## src/rtl/alu_16b_bist_ctrl.sv

```systemverilog
`default_nettype none
// ============================================================================
// Module  : alu_16b_bist_ctrl
// Purpose : On-chip BIST driver for ALU_16B. It sweeps LFSR operand pairs
//           through all 16 opcodes and checks the results against a golden model.
// Rev     : 1.0
// ============================================================================
module alu_16b_bist_ctrl #(
    parameter int unsigned NUM_VECTORS = 16,
    parameter logic [15:0] SEED        = 16'hACE1,
    parameter int unsigned LATENCY     = 1
) (
    input  logic        CLK,
    input  logic        RST,
    input  logic        START,
    input  logic [15:0] ALU_OUT,
    input  logic        Carry_Flag,
    input  logic        Arith_flag,
    input  logic        Logic_flag,
    input  logic        CMP_flag,
    input  logic        Shift_flag,
    output logic [15:0] A,
    output logic [15:0] B,
    output logic [3:0]  ALU_FUN,
    output logic        BUSY,
    output logic        DONE,
    output logic        PASS,
    output logic [15:0] ERR_CNT,
    output logic [3:0]  FAIL_FUN,
    output logic [15:0] FAIL_A,
    output logic [15:0] FAIL_B
);

    localparam logic [15:0] C_SEED      = (SEED == 16'h0) ? 16'hACE1 : SEED;
    localparam logic [15:0] C_LAST_VEC  = 16'(NUM_VECTORS - 1);
    localparam logic [1:0]  C_WAIT_INIT = 2'(LATENCY - 1);

    typedef enum logic [2:0] {
        S_IDLE  = 3'd0,
        S_LOAD  = 3'd1,
        S_DRIVE = 3'd2,
        S_WAIT  = 3'd3,
        S_CHECK = 3'd4,
        S_FIN   = 3'd5
    } state_t;

    state_t      state_q, state_d;
    logic [15:0] a_q, a_d, b_q, b_d, lfsr_q, lfsr_d, vec_q, vec_d;
    logic [15:0] err_q, err_d, fa_q, fa_d, fb_q, fb_d;
    logic [3:0]  fun_q, fun_d, ffun_q, ffun_d;
    logic [1:0]  wait_q, wait_d;
    logic        busy_q, busy_d, done_q, done_d, pass_q, pass_d;

    logic [16:0] w_sum, w_diff;
    logic [15:0] w_exp_out, w_lfsr1;
    logic        w_exp_c, w_exp_ar, w_exp_lo, w_exp_cm, w_exp_sh, w_mismatch;

    function automatic logic [15:0] lfsr_step(input logic [15:0] s);
        return {s[14:0], s[15] ^ s[13] ^ s[12] ^ s[10]};
    endfunction

    assign w_lfsr1 = lfsr_step(lfsr_q);

    always_comb begin
        w_sum     = {1'b0, a_q} + {1'b0, b_q};
        w_diff    = {1'b0, a_q} - {1'b0, b_q};
        w_exp_out = 16'h0;
        w_exp_c   = 1'b0;
        w_exp_ar  = 1'b0;
        w_exp_lo  = 1'b0;
        w_exp_cm  = 1'b0;
        w_exp_sh  = 1'b0;
        case (fun_q)
            4'd0:  begin w_exp_out = w_sum[15:0];  w_exp_c = w_sum[16];  w_exp_ar = 1'b1; end
            4'd1:  begin w_exp_out = w_diff[15:0]; w_exp_c = w_diff[16]; w_exp_ar = 1'b1; end
            4'd2:  begin w_exp_out = a_q * b_q; w_exp_ar = 1'b1; end
            4'd3:  begin w_exp_out = (b_q == 16'h0) ? 16'h0 : a_q / b_q; w_exp_ar = 1'b1; end
            4'd4:  begin w_exp_out = a_q & b_q;    w_exp_lo = 1'b1; end
            4'd5:  begin w_exp_out = a_q | b_q;    w_exp_lo = 1'b1; end
            4'd6:  begin w_exp_out = ~(a_q & b_q); w_exp_lo = 1'b1; end
            4'd7:  begin w_exp_out = ~(a_q | b_q); w_exp_lo = 1'b1; end
            4'd8:  begin w_exp_out = a_q ^ b_q;    w_exp_lo = 1'b1; end
            4'd9:  begin w_exp_out = ~(a_q ^ b_q); w_exp_lo = 1'b1; end
            4'd10: begin w_exp_out = (a_q == b_q) ? 16'd1 : 16'd0; w_exp_cm = 1'b1; end
            4'd11: begin w_exp_out = (a_q > b_q)  ? 16'd2 : 16'd0; w_exp_cm = 1'b1; end
            4'd12: begin w_exp_out = (a_q < b_q)  ? 16'd3 : 16'd0; w_exp_cm = 1'b1; end
            4'd13: begin w_exp_out = a_q >> 1; w_exp_sh = 1'b1; end
            4'd14: begin w_exp_out = a_q << 1; w_exp_sh = 1'b1; end
            default: ;
        endcase
    end

    // Carry is only meaningful for add/subtract, so it is ignored elsewhere.
    assign w_mismatch = (ALU_OUT != w_exp_out) || (Arith_flag != w_exp_ar) ||
                        (Logic_flag != w_exp_lo) || (CMP_flag != w_exp_cm) ||
                        (Shift_flag != w_exp_sh) ||
                        ((fun_q <= 4'd1) && (Carry_Flag != w_exp_c));

    always_comb begin
        state_d = state_q;
        a_d     = a_q;
        b_d     = b_q;
        fun_d   = fun_q;
        lfsr_d  = lfsr_q;
        vec_d   = vec_q;
        wait_d  = wait_q;
        busy_d  = busy_q;
        done_d  = done_q;
        pass_d  = pass_q;
        err_d   = err_q;
        ffun_d  = ffun_q;
        fa_d    = fa_q;
        fb_d    = fb_q;
        case (state_q)
            S_IDLE: begin
                if (START) begin
                    done_d  = 1'b0;
                    pass_d  = 1'b0;
                    err_d   = 16'h0;
                    ffun_d  = 4'h0;
                    fa_d    = 16'h0;
                    fb_d    = 16'h0;
                    vec_d   = 16'h0;
                    busy_d  = 1'b1;
                    state_d = S_LOAD;
                end
            end
            S_LOAD: begin
                a_d     = lfsr_q;
                b_d     = w_lfsr1;
                lfsr_d  = lfsr_step(w_lfsr1);
                fun_d   = 4'h0;
                state_d = S_DRIVE;
            end
            S_DRIVE: begin
                wait_d  = C_WAIT_INIT;
                state_d = S_WAIT;
            end
            S_WAIT: begin
                if (wait_q == 2'd0) begin
                    state_d = S_CHECK;
                end else begin
                    wait_d = wait_q - 2'd1;
                end
            end
            S_CHECK: begin
                if (w_mismatch) begin
                    if (err_q != 16'hFFFF) begin
                        err_d = err_q + 16'd1;
                    end
                    if (err_q == 16'h0) begin
                        ffun_d = fun_q;
                        fa_d   = a_q;
                        fb_d   = b_q;
                    end
                end
                if (fun_q != 4'hF) begin
                    fun_d   = fun_q + 4'd1;
                    state_d = S_DRIVE;
                end else if (vec_q != C_LAST_VEC) begin
                    vec_d   = vec_q + 16'd1;
                    state_d = S_LOAD;
                end else begin
                    // The report is registered on entry so DONE appears as FIN begins.
                    busy_d  = 1'b0;
                    done_d  = 1'b1;
                    pass_d  = (err_d == 16'h0);
                    fun_d   = 4'hF;
                    state_d = S_FIN;
                end
            end
            S_FIN: begin
                state_d = S_IDLE;
            end
            default: state_d = S_IDLE;
        endcase
    end

    always_ff @(posedge CLK) begin
        if (!RST) begin
            state_q <= S_IDLE;
            a_q     <= 16'h0;
            b_q     <= 16'h0;
            fun_q   <= 4'hF;
            lfsr_q  <= C_SEED;
            vec_q   <= 16'h0;
            wait_q  <= 2'd0;
            busy_q  <= 1'b0;
            done_q  <= 1'b0;
            pass_q  <= 1'b0;
            err_q   <= 16'h0;
            ffun_q  <= 4'h0;
            fa_q    <= 16'h0;
            fb_q    <= 16'h0;
        end else begin
            state_q <= state_d;
            a_q     <= a_d;
            b_q     <= b_d;
            fun_q   <= fun_d;
            lfsr_q  <= lfsr_d;
            vec_q   <= vec_d;
            wait_q  <= wait_d;
            busy_q  <= busy_d;
            done_q  <= done_d;
            pass_q  <= pass_d;
            err_q   <= err_d;
            ffun_q  <= ffun_d;
            fa_q    <= fa_d;
            fb_q    <= fb_d;
        end
    end

    assign A        = a_q;
    assign B        = b_q;
    assign ALU_FUN  = fun_q;
    assign BUSY     = busy_q;
    assign DONE     = done_q;
    assign PASS     = pass_q;
    assign ERR_CNT  = err_q;
    assign FAIL_FUN = ffun_q;
    assign FAIL_A   = fa_q;
    assign FAIL_B   = fb_q;

endmodule
`default_nettype wire

```

## config.mk

```make
export PLATFORM = asap7
export DESIGN_NAME = alu_16b_bist_ctrl
export DESIGN_NICKNAME = d
export VERILOG_FILES = /design/src/rtl/alu_16b_bist_ctrl.sv
export SDC_FILE = /design/constraint.sdc
export NUM_CORES = 1
export LEC_CHECK = 0
export ABC_AREA = 1
export BUFFER_PORTS_ARGS = -buffer_cell BUFx2_ASAP7_75t_R
export CAP_MARGIN = 0
export CORE_MARGIN = 2
export CORE_UTILIZATION = 50
export CORNER = BC
export CTS_BUF_LIST = BUFx8_ASAP7_75t_R
export CTS_CLUSTER_DIAMETER = 20
export CTS_CLUSTER_SIZE = 12
export DETAILED_ROUTE_END_ITERATION = 12
export PLACE_DENSITY = 0.67
export SETUP_SLACK_MARGIN = 2.0
export SLEW_MARGIN = 0
export SYNTH_ARGS = -nofsm -noshare
export SYNTH_HDL_FRONTEND = slang
export SYNTH_SLANG_ARGS = --single-unit
```

## constraint.sdc

```tcl
# times in ps, capacitances in fF
create_clock -name CLK -period 3170 [get_ports CLK]
set_clock_uncertainty 5 [all_clocks]
set_input_delay 475.5 -clock CLK [delete_from_list [all_inputs] [get_ports CLK]]
set_output_delay 475.5 -clock CLK [all_outputs]
set_load 5 [all_outputs]
```

==> impl_metrics.ini, run 1 <==
[critical_path]
cpMostUsedCell = AOI21x1
cp_slowest_cell = INVx1
reg2reg_slack_ps = 298
r2r_end = FAIL_A[15]
reg2reg_from = A[13]
max_stage_delay_ps = 100
crit_type = reg2reg
endpoint_kind = register
startpoint = A[13]
worstPathArrival_ps = 2900
ff2ff_path_depth = 104
cp_max_fo = 26
cp.required_ps = 3198
worst_setup_path_start_kind = register

[timing]
tightest_slew_ps = 222
max_freq_mhz = 348
whs_ps = 29.8
hold_violations = 0
max-slew-margin-rel = 0.307
maxSlewViolCount = 0
setup_violations = 0
fin_crit_sh = 0.906
rsz0062_at_grt = no
finalSetupTns_ps = 0
fin_crit_ps = 2872

[drt]
wire_per_inst_um = 2.64
dr_total_vias = 29900
ant_nets = 0
vias_per_cell = 7.96
routed_wl_mm = 9.89
drtPass1Iterations = 4
drtIter0Drc = 525
drcViolationCount = 0

[cells_and_area]
drive_above_1_share = 0.195
diodes = 0
num-fill-cells = 4138
final_util = 0.513
nNetsFinal = 3576
syn_to_final_growth_pct = 0.989

[min_path]
holdPathEnd = lfsr_q[7]
hold_path_class = reg2reg
min_from = lfsr_q[7]
hold_depth = 1

[cts]
ctsResizeCount = 0
cts_buffers = 9
cts.clk_slew.worst_paths_ps = 14
cts_tree = built
cts_root_buf = BUFx8
clockBufferDepth = 2
cts.sinks = 90
hold_buffers = 0
clock_latency_ps = 42
htreeDepth = 3
postCtsSetupBuffers = 0

[logic_synthesis]
syn_nets = 3629
synth_top_area_cell = AOI21x1
synth_comb_area_leader = simple AND/OR/NAND/NOR gates
synth_top_cell_area_share = 0.116
ys_seq_area_frac = 0.0715
synth-simple-area-share = 0.362
syn-cell-area_sq_um = 367
synth_seq_cells = 90
synth.distinct_cells = 44
synth_compound_area_frac = 0.322
synth_cells = 3549
ys.flop_type = DFFHQNx1
avgSynthCellArea_sq_um = 0.103
yosysWarnings = 1
synth_xor_area_frac = 0.0936
synth_fa_ha_area_frac = 0.0369
ys_top_cells_by_area = AOI21x1 (12%), OAI21x1 (11%), NAND2x1 (11%), NOR2x1 (9.9%), XOR2x2 (7.9%)
async_flop_share = 0

[floorplan]
design.die.area_sq_um = 966
die_w_um = 31.1
rows = 99
coreArea_sq_um = 722
initial_core_util = 0.508
die_h_um = 31.1
ios = 115

[place]
gp_congestion = 0.647
place_hpwl_mm = 7.64
numPortBuffers = 114

[global_route]
grtUsageTotal = 0.119
gr-total-overflow = 0
grt_pass1_vias = 26100
grt_pass1_wl_mm = 14.7
grt_max_degree = 69

[run]
timing.max_cap.violations = 0

[outcome]
status = complete, no violations
[metrics by stage]
stage          setup WS, ps  std cells  cell area (sq um)
2_1_floorplan          1009       3549                367
3_3_place_gp            373       3733                368
3_5_place_dp            335       3733                368
4_1_cts                 336       3749                371
5_1_grt                 184       3749                371
6_report                298       3749                371
[layer usage]
layer  wire length (um)  share of wire  vias to the layer above  global-route usage
M7                    0              0                        -                   0
M6                    0              0                        0                   0
M5                  281          0.028                        0              0.0193
M4                 1320           0.13                      225              0.0279
M3                 4780           0.48                     2075               0.246
M1                    -              -                    11300                   -
M2                 3510           0.35                    16300               0.280
[area by class of cell]
class | instances | area, sq um | share of cell area
Clock buffer | 11 | 1.92 | 0.00519
Sequential cell | 90 | 26.3 | 0.0709
Tap cell | 248 | 7.23 | 0.0195
Clock inverter | 5 | 0.292 | 0.000787
Inverter | 570 | 25.1 | 0.0678
Timing Repair Buffer | 144 | 11.0 | 0.0297
Multi-Input combinational cell | 2681 | 299 | 0.806
[Yosys cell counts (2+ instances only)]
cell,instances
AOI22x1,7
AOI221x1,3
XOR2x2,181
INVx1,560
AND5x1,12
AND3x1,102
BUFx3,23
AOI21x1,366
NOR2x1,416
AND4x1,12
INVx2,9
OAI21x1,345
BUFx6f,10
AO22x1,8
OR2x2,10
OR5x1,8
OA211x2,27
XNOR2x2,32
AO32x1,36
FAx1,56
DFFHQNx1,90
NOR3x1,40
OR4x1,16
NAND3x1,109
NOR2x2,18
BUFx2,161
NAND2x2,29
OA22x2,4
NAND2x1,445
MAJx2,16
AO221x1,18
OAI22x1,2
BUFx4f,12
AOI211x1,6
AO21x1,163
AND2x2,128
OA21x2,62
[critical path: cells and delay by family (launching register included)]
family / cells / cell delay (ps)
AND/OR/NAND/NOR: 54 / 1331
AO/OA/AOI/OAI: 37 / 989
buffers and inverters: 9 / 243
adder cells (fa/ha/maj): 3 / 91
flip-flops: 1 / 80
XOR/XNOR: 1 / 35
[logic make-up after synthesis]
| kind of cell | count (synthesis) |
|---|---|
| fa+ha+maj | 72 |
| compound gates | 1047 |
| simple gates | 1348 |
| buf+inv | 778 |
| xor+xnor | 214 |
| flops | 90 |
[worst max-delay path by stage]
stage | endpoint | cells after the start | slack, ps
4_1_cts | FAIL_A[9] | 110 | 336
6_report | FAIL_A[15] | 104 | 298
3_5_place_dp | FAIL_A[9] | 110 | 335
3_3_place_gp | FAIL_A[9] | 110 | 373
5_1_grt | FAIL_A[15] | 108 | 184
2_1_floorplan | FAIL_A[15] | 122 | 1009
[placed cells by master, fill, tap and decap left out, types with 18 or more instances in the layout]
cell	synthesis	final
AND2x2	128	128
AND3x1	102	102
AO21x1	163	163
AO221x1	18	18
AO32x1	36	36
AOI21x1	366	366
BUFx2	161	114
BUFx3	23	29
DFFHQNx1	90	88
FAx1	56	56
INVx1	560	560
NAND2x1	445	445
NAND2x2	29	29
NAND3x1	109	109
NOR2x1	416	416
NOR2x2	18	18
NOR3x1	40	40
OA211x2	27	27
OA21x2	62	62
OAI21x1	345	345
XNOR2x2	32	32
XOR2x2	181	181
[registers in the layout (all words and copies together), names as in the netlist, 2 cells and up]
| register | cells |
|---|---|
| A | 16 |
| ALU_FUN | 4 |
| ERR_CNT | 16 |
| FAIL_A | 16 |
| FAIL_FUN | 4 |
| lfsr_q | 8 |
| state_q | 3 |
| vec_q | 16 |
| wait_q | 2 |
Power of run 1 is not shown: default switching activity piles up to over one toggle a cycle in this logic, so the estimate is an artifact.
==> inputs of run 2 (changes only) <==
--- a/config.mk
+++ b/config.mk
@@ -11,12 +11,14 @@
 export CORE_MARGIN = 2
 export CORE_UTILIZATION = 50
 export CORNER = BC
-export CTS_BUF_LIST = BUFx8_ASAP7_75t_R
+export CTS_BUF_LIST = BUFx4_ASAP7_75t_R
 export CTS_CLUSTER_DIAMETER = 20
 export CTS_CLUSTER_SIZE = 12
 export DETAILED_ROUTE_END_ITERATION = 12
+export HOLD_SLACK_MARGIN = 2.0
 export PLACE_DENSITY = 0.67
 export SETUP_SLACK_MARGIN = 2.0
+export SKIP_LAST_GASP = 1
 export SLEW_MARGIN = 0
 export SYNTH_ARGS = -nofsm -noshare
 export SYNTH_HDL_FRONTEND = slang
==> impl_metrics.ini, run 2 (same netlist as run 1, synthesis figures left out) <==
[floorplan]
ios = 115
rows = 99
design.die.area_sq_um = 966
coreArea_sq_um = 722
die_w_um = 31.1
initial_core_util = 0.508
die_h_um = 31.1

[timing]
tightest_slew_ps = 223
finalSetupTns_ps = 0
fin_crit_ps = 2871
max_freq_mhz = 348
rsz0062_at_grt = no
hold_violations = 0
maxSlewViolCount = 0
whs_ps = 29.6
fin_crit_sh = 0.906
setup_violations = 0
max-slew-margin-rel = 0.303

[critical_path]
crit_type = reg2reg
endpoint_kind = register
worst_setup_path_start_kind = register
cp.required_ps = 3205
max_stage_delay_ps = 99
cpMostUsedCell = AOI21x1
cp_slowest_cell = INVx1
cp_max_fo = 26
worstPathArrival_ps = 2907

[cts]
cts_tree = built
cts.clk_slew.worst_paths_ps = 20
cts.sinks = 90
ctsResizeCount = 0
cts_buffers = 9
htreeDepth = 3
hold_buffers = 0
postCtsSetupBuffers = 0
clock_latency_ps = 50
clockBufferDepth = 2
cts_root_buf = BUFx4

[place]
gp_congestion = 0.647
numPortBuffers = 114
place_hpwl_mm = 7.64

[drt]
drcViolationCount = 0
vias_per_cell = 8.00
routed_wl_mm = 9.90
wire_per_inst_um = 2.64
dr_total_vias = 30000
ant_nets = 0
drtIter0Drc = 514
drtPass1Iterations = 4

[cells_and_area]
final_cell_mix = INVx1 (557), NAND2x1 (445), NOR2x1 (416), AOI21x1 (366), OAI21x1 (345)
multi_input_area_sq_um = 299
register_area_sq_um = 26.3
drive_above_1_share = 0.195
final_common_cell = INVx1
diodes = 0
syn_to_final_growth_pct = 0.795
num-fill-cells = 4141
nNetsFinal = 3576

[global_route]
grt_max_degree = 69
grt_pass1_vias = 26100
gr-total-overflow = 0
grtUsageTotal = 0.119
grt_pass1_wl_mm = 14.7

[outcome]
status = complete, no violations

[run]
timing.max_cap.violations = 0

[min_path]
hold_path_class = reg2reg
[run 2: worst paths after layout]
| check | from | endpoint | slack (ps) | cells after the start |
|---|---|---|---|---|
| worst max-delay path | A[13] | FAIL_A[11] | 299 | 104 |
| worst min-delay path | lfsr_q[7] | lfsr_q[7] | 30 | 1 |
| worst max register to register | A[13] | FAIL_A[11] | 299 | 104 |
| worst min register to register | lfsr_q[7] | lfsr_q[7] | 30 | 1 |
[run 2: per-layer routing]
metal  track usage  vias to the layer above  share of wire  wire [um]
M7               0                        -              0          0
M6               0                        0         0.0011         11
M5          0.0198                       10          0.029        285
M4          0.0274                      225           0.13       1310
M3           0.246                     2112           0.48       4780
M2           0.280                    16400           0.35       3510
M1               -                    11300              -          -
[run 2: worst max-delay path, delay by kind of cell (launching register included)]
family	cells	cell delay (ps)
buffers and inverters	9	243
XOR/XNOR	1	35
AO/OA/AOI/OAI	37	991
adder cells (fa/ha/maj)	3	91
AND/OR/NAND/NOR	54	1330
flip-flops	1	81
[run 2: area by class of cell]
type	instances	share of cell area
clock buffer	12	0.00331
clock inverter	4	0.000749
inverter	570	0.0680
multi-input combinational	2681	0.808
sequential	90	0.0710
tap	248	0.0196
timing repair buffer	144	0.0297
[run 2: metrics by stage]
stage | cells | util | setup WS, ps | cell area [sq um]
finish | 3749 | 0.512 | 299 | 370
global route | 3749 | 0.512 | 183 | 370
CTS | 3749 | 0.512 | 335 | 370
detailed placement | 3733 | 0.510 | 335 | 368
global placement | 3733 | 0.510 | 373 | 368
floorplan | 3549 | - | 1009 | 367
Power of run 2 is left out for the same reason.
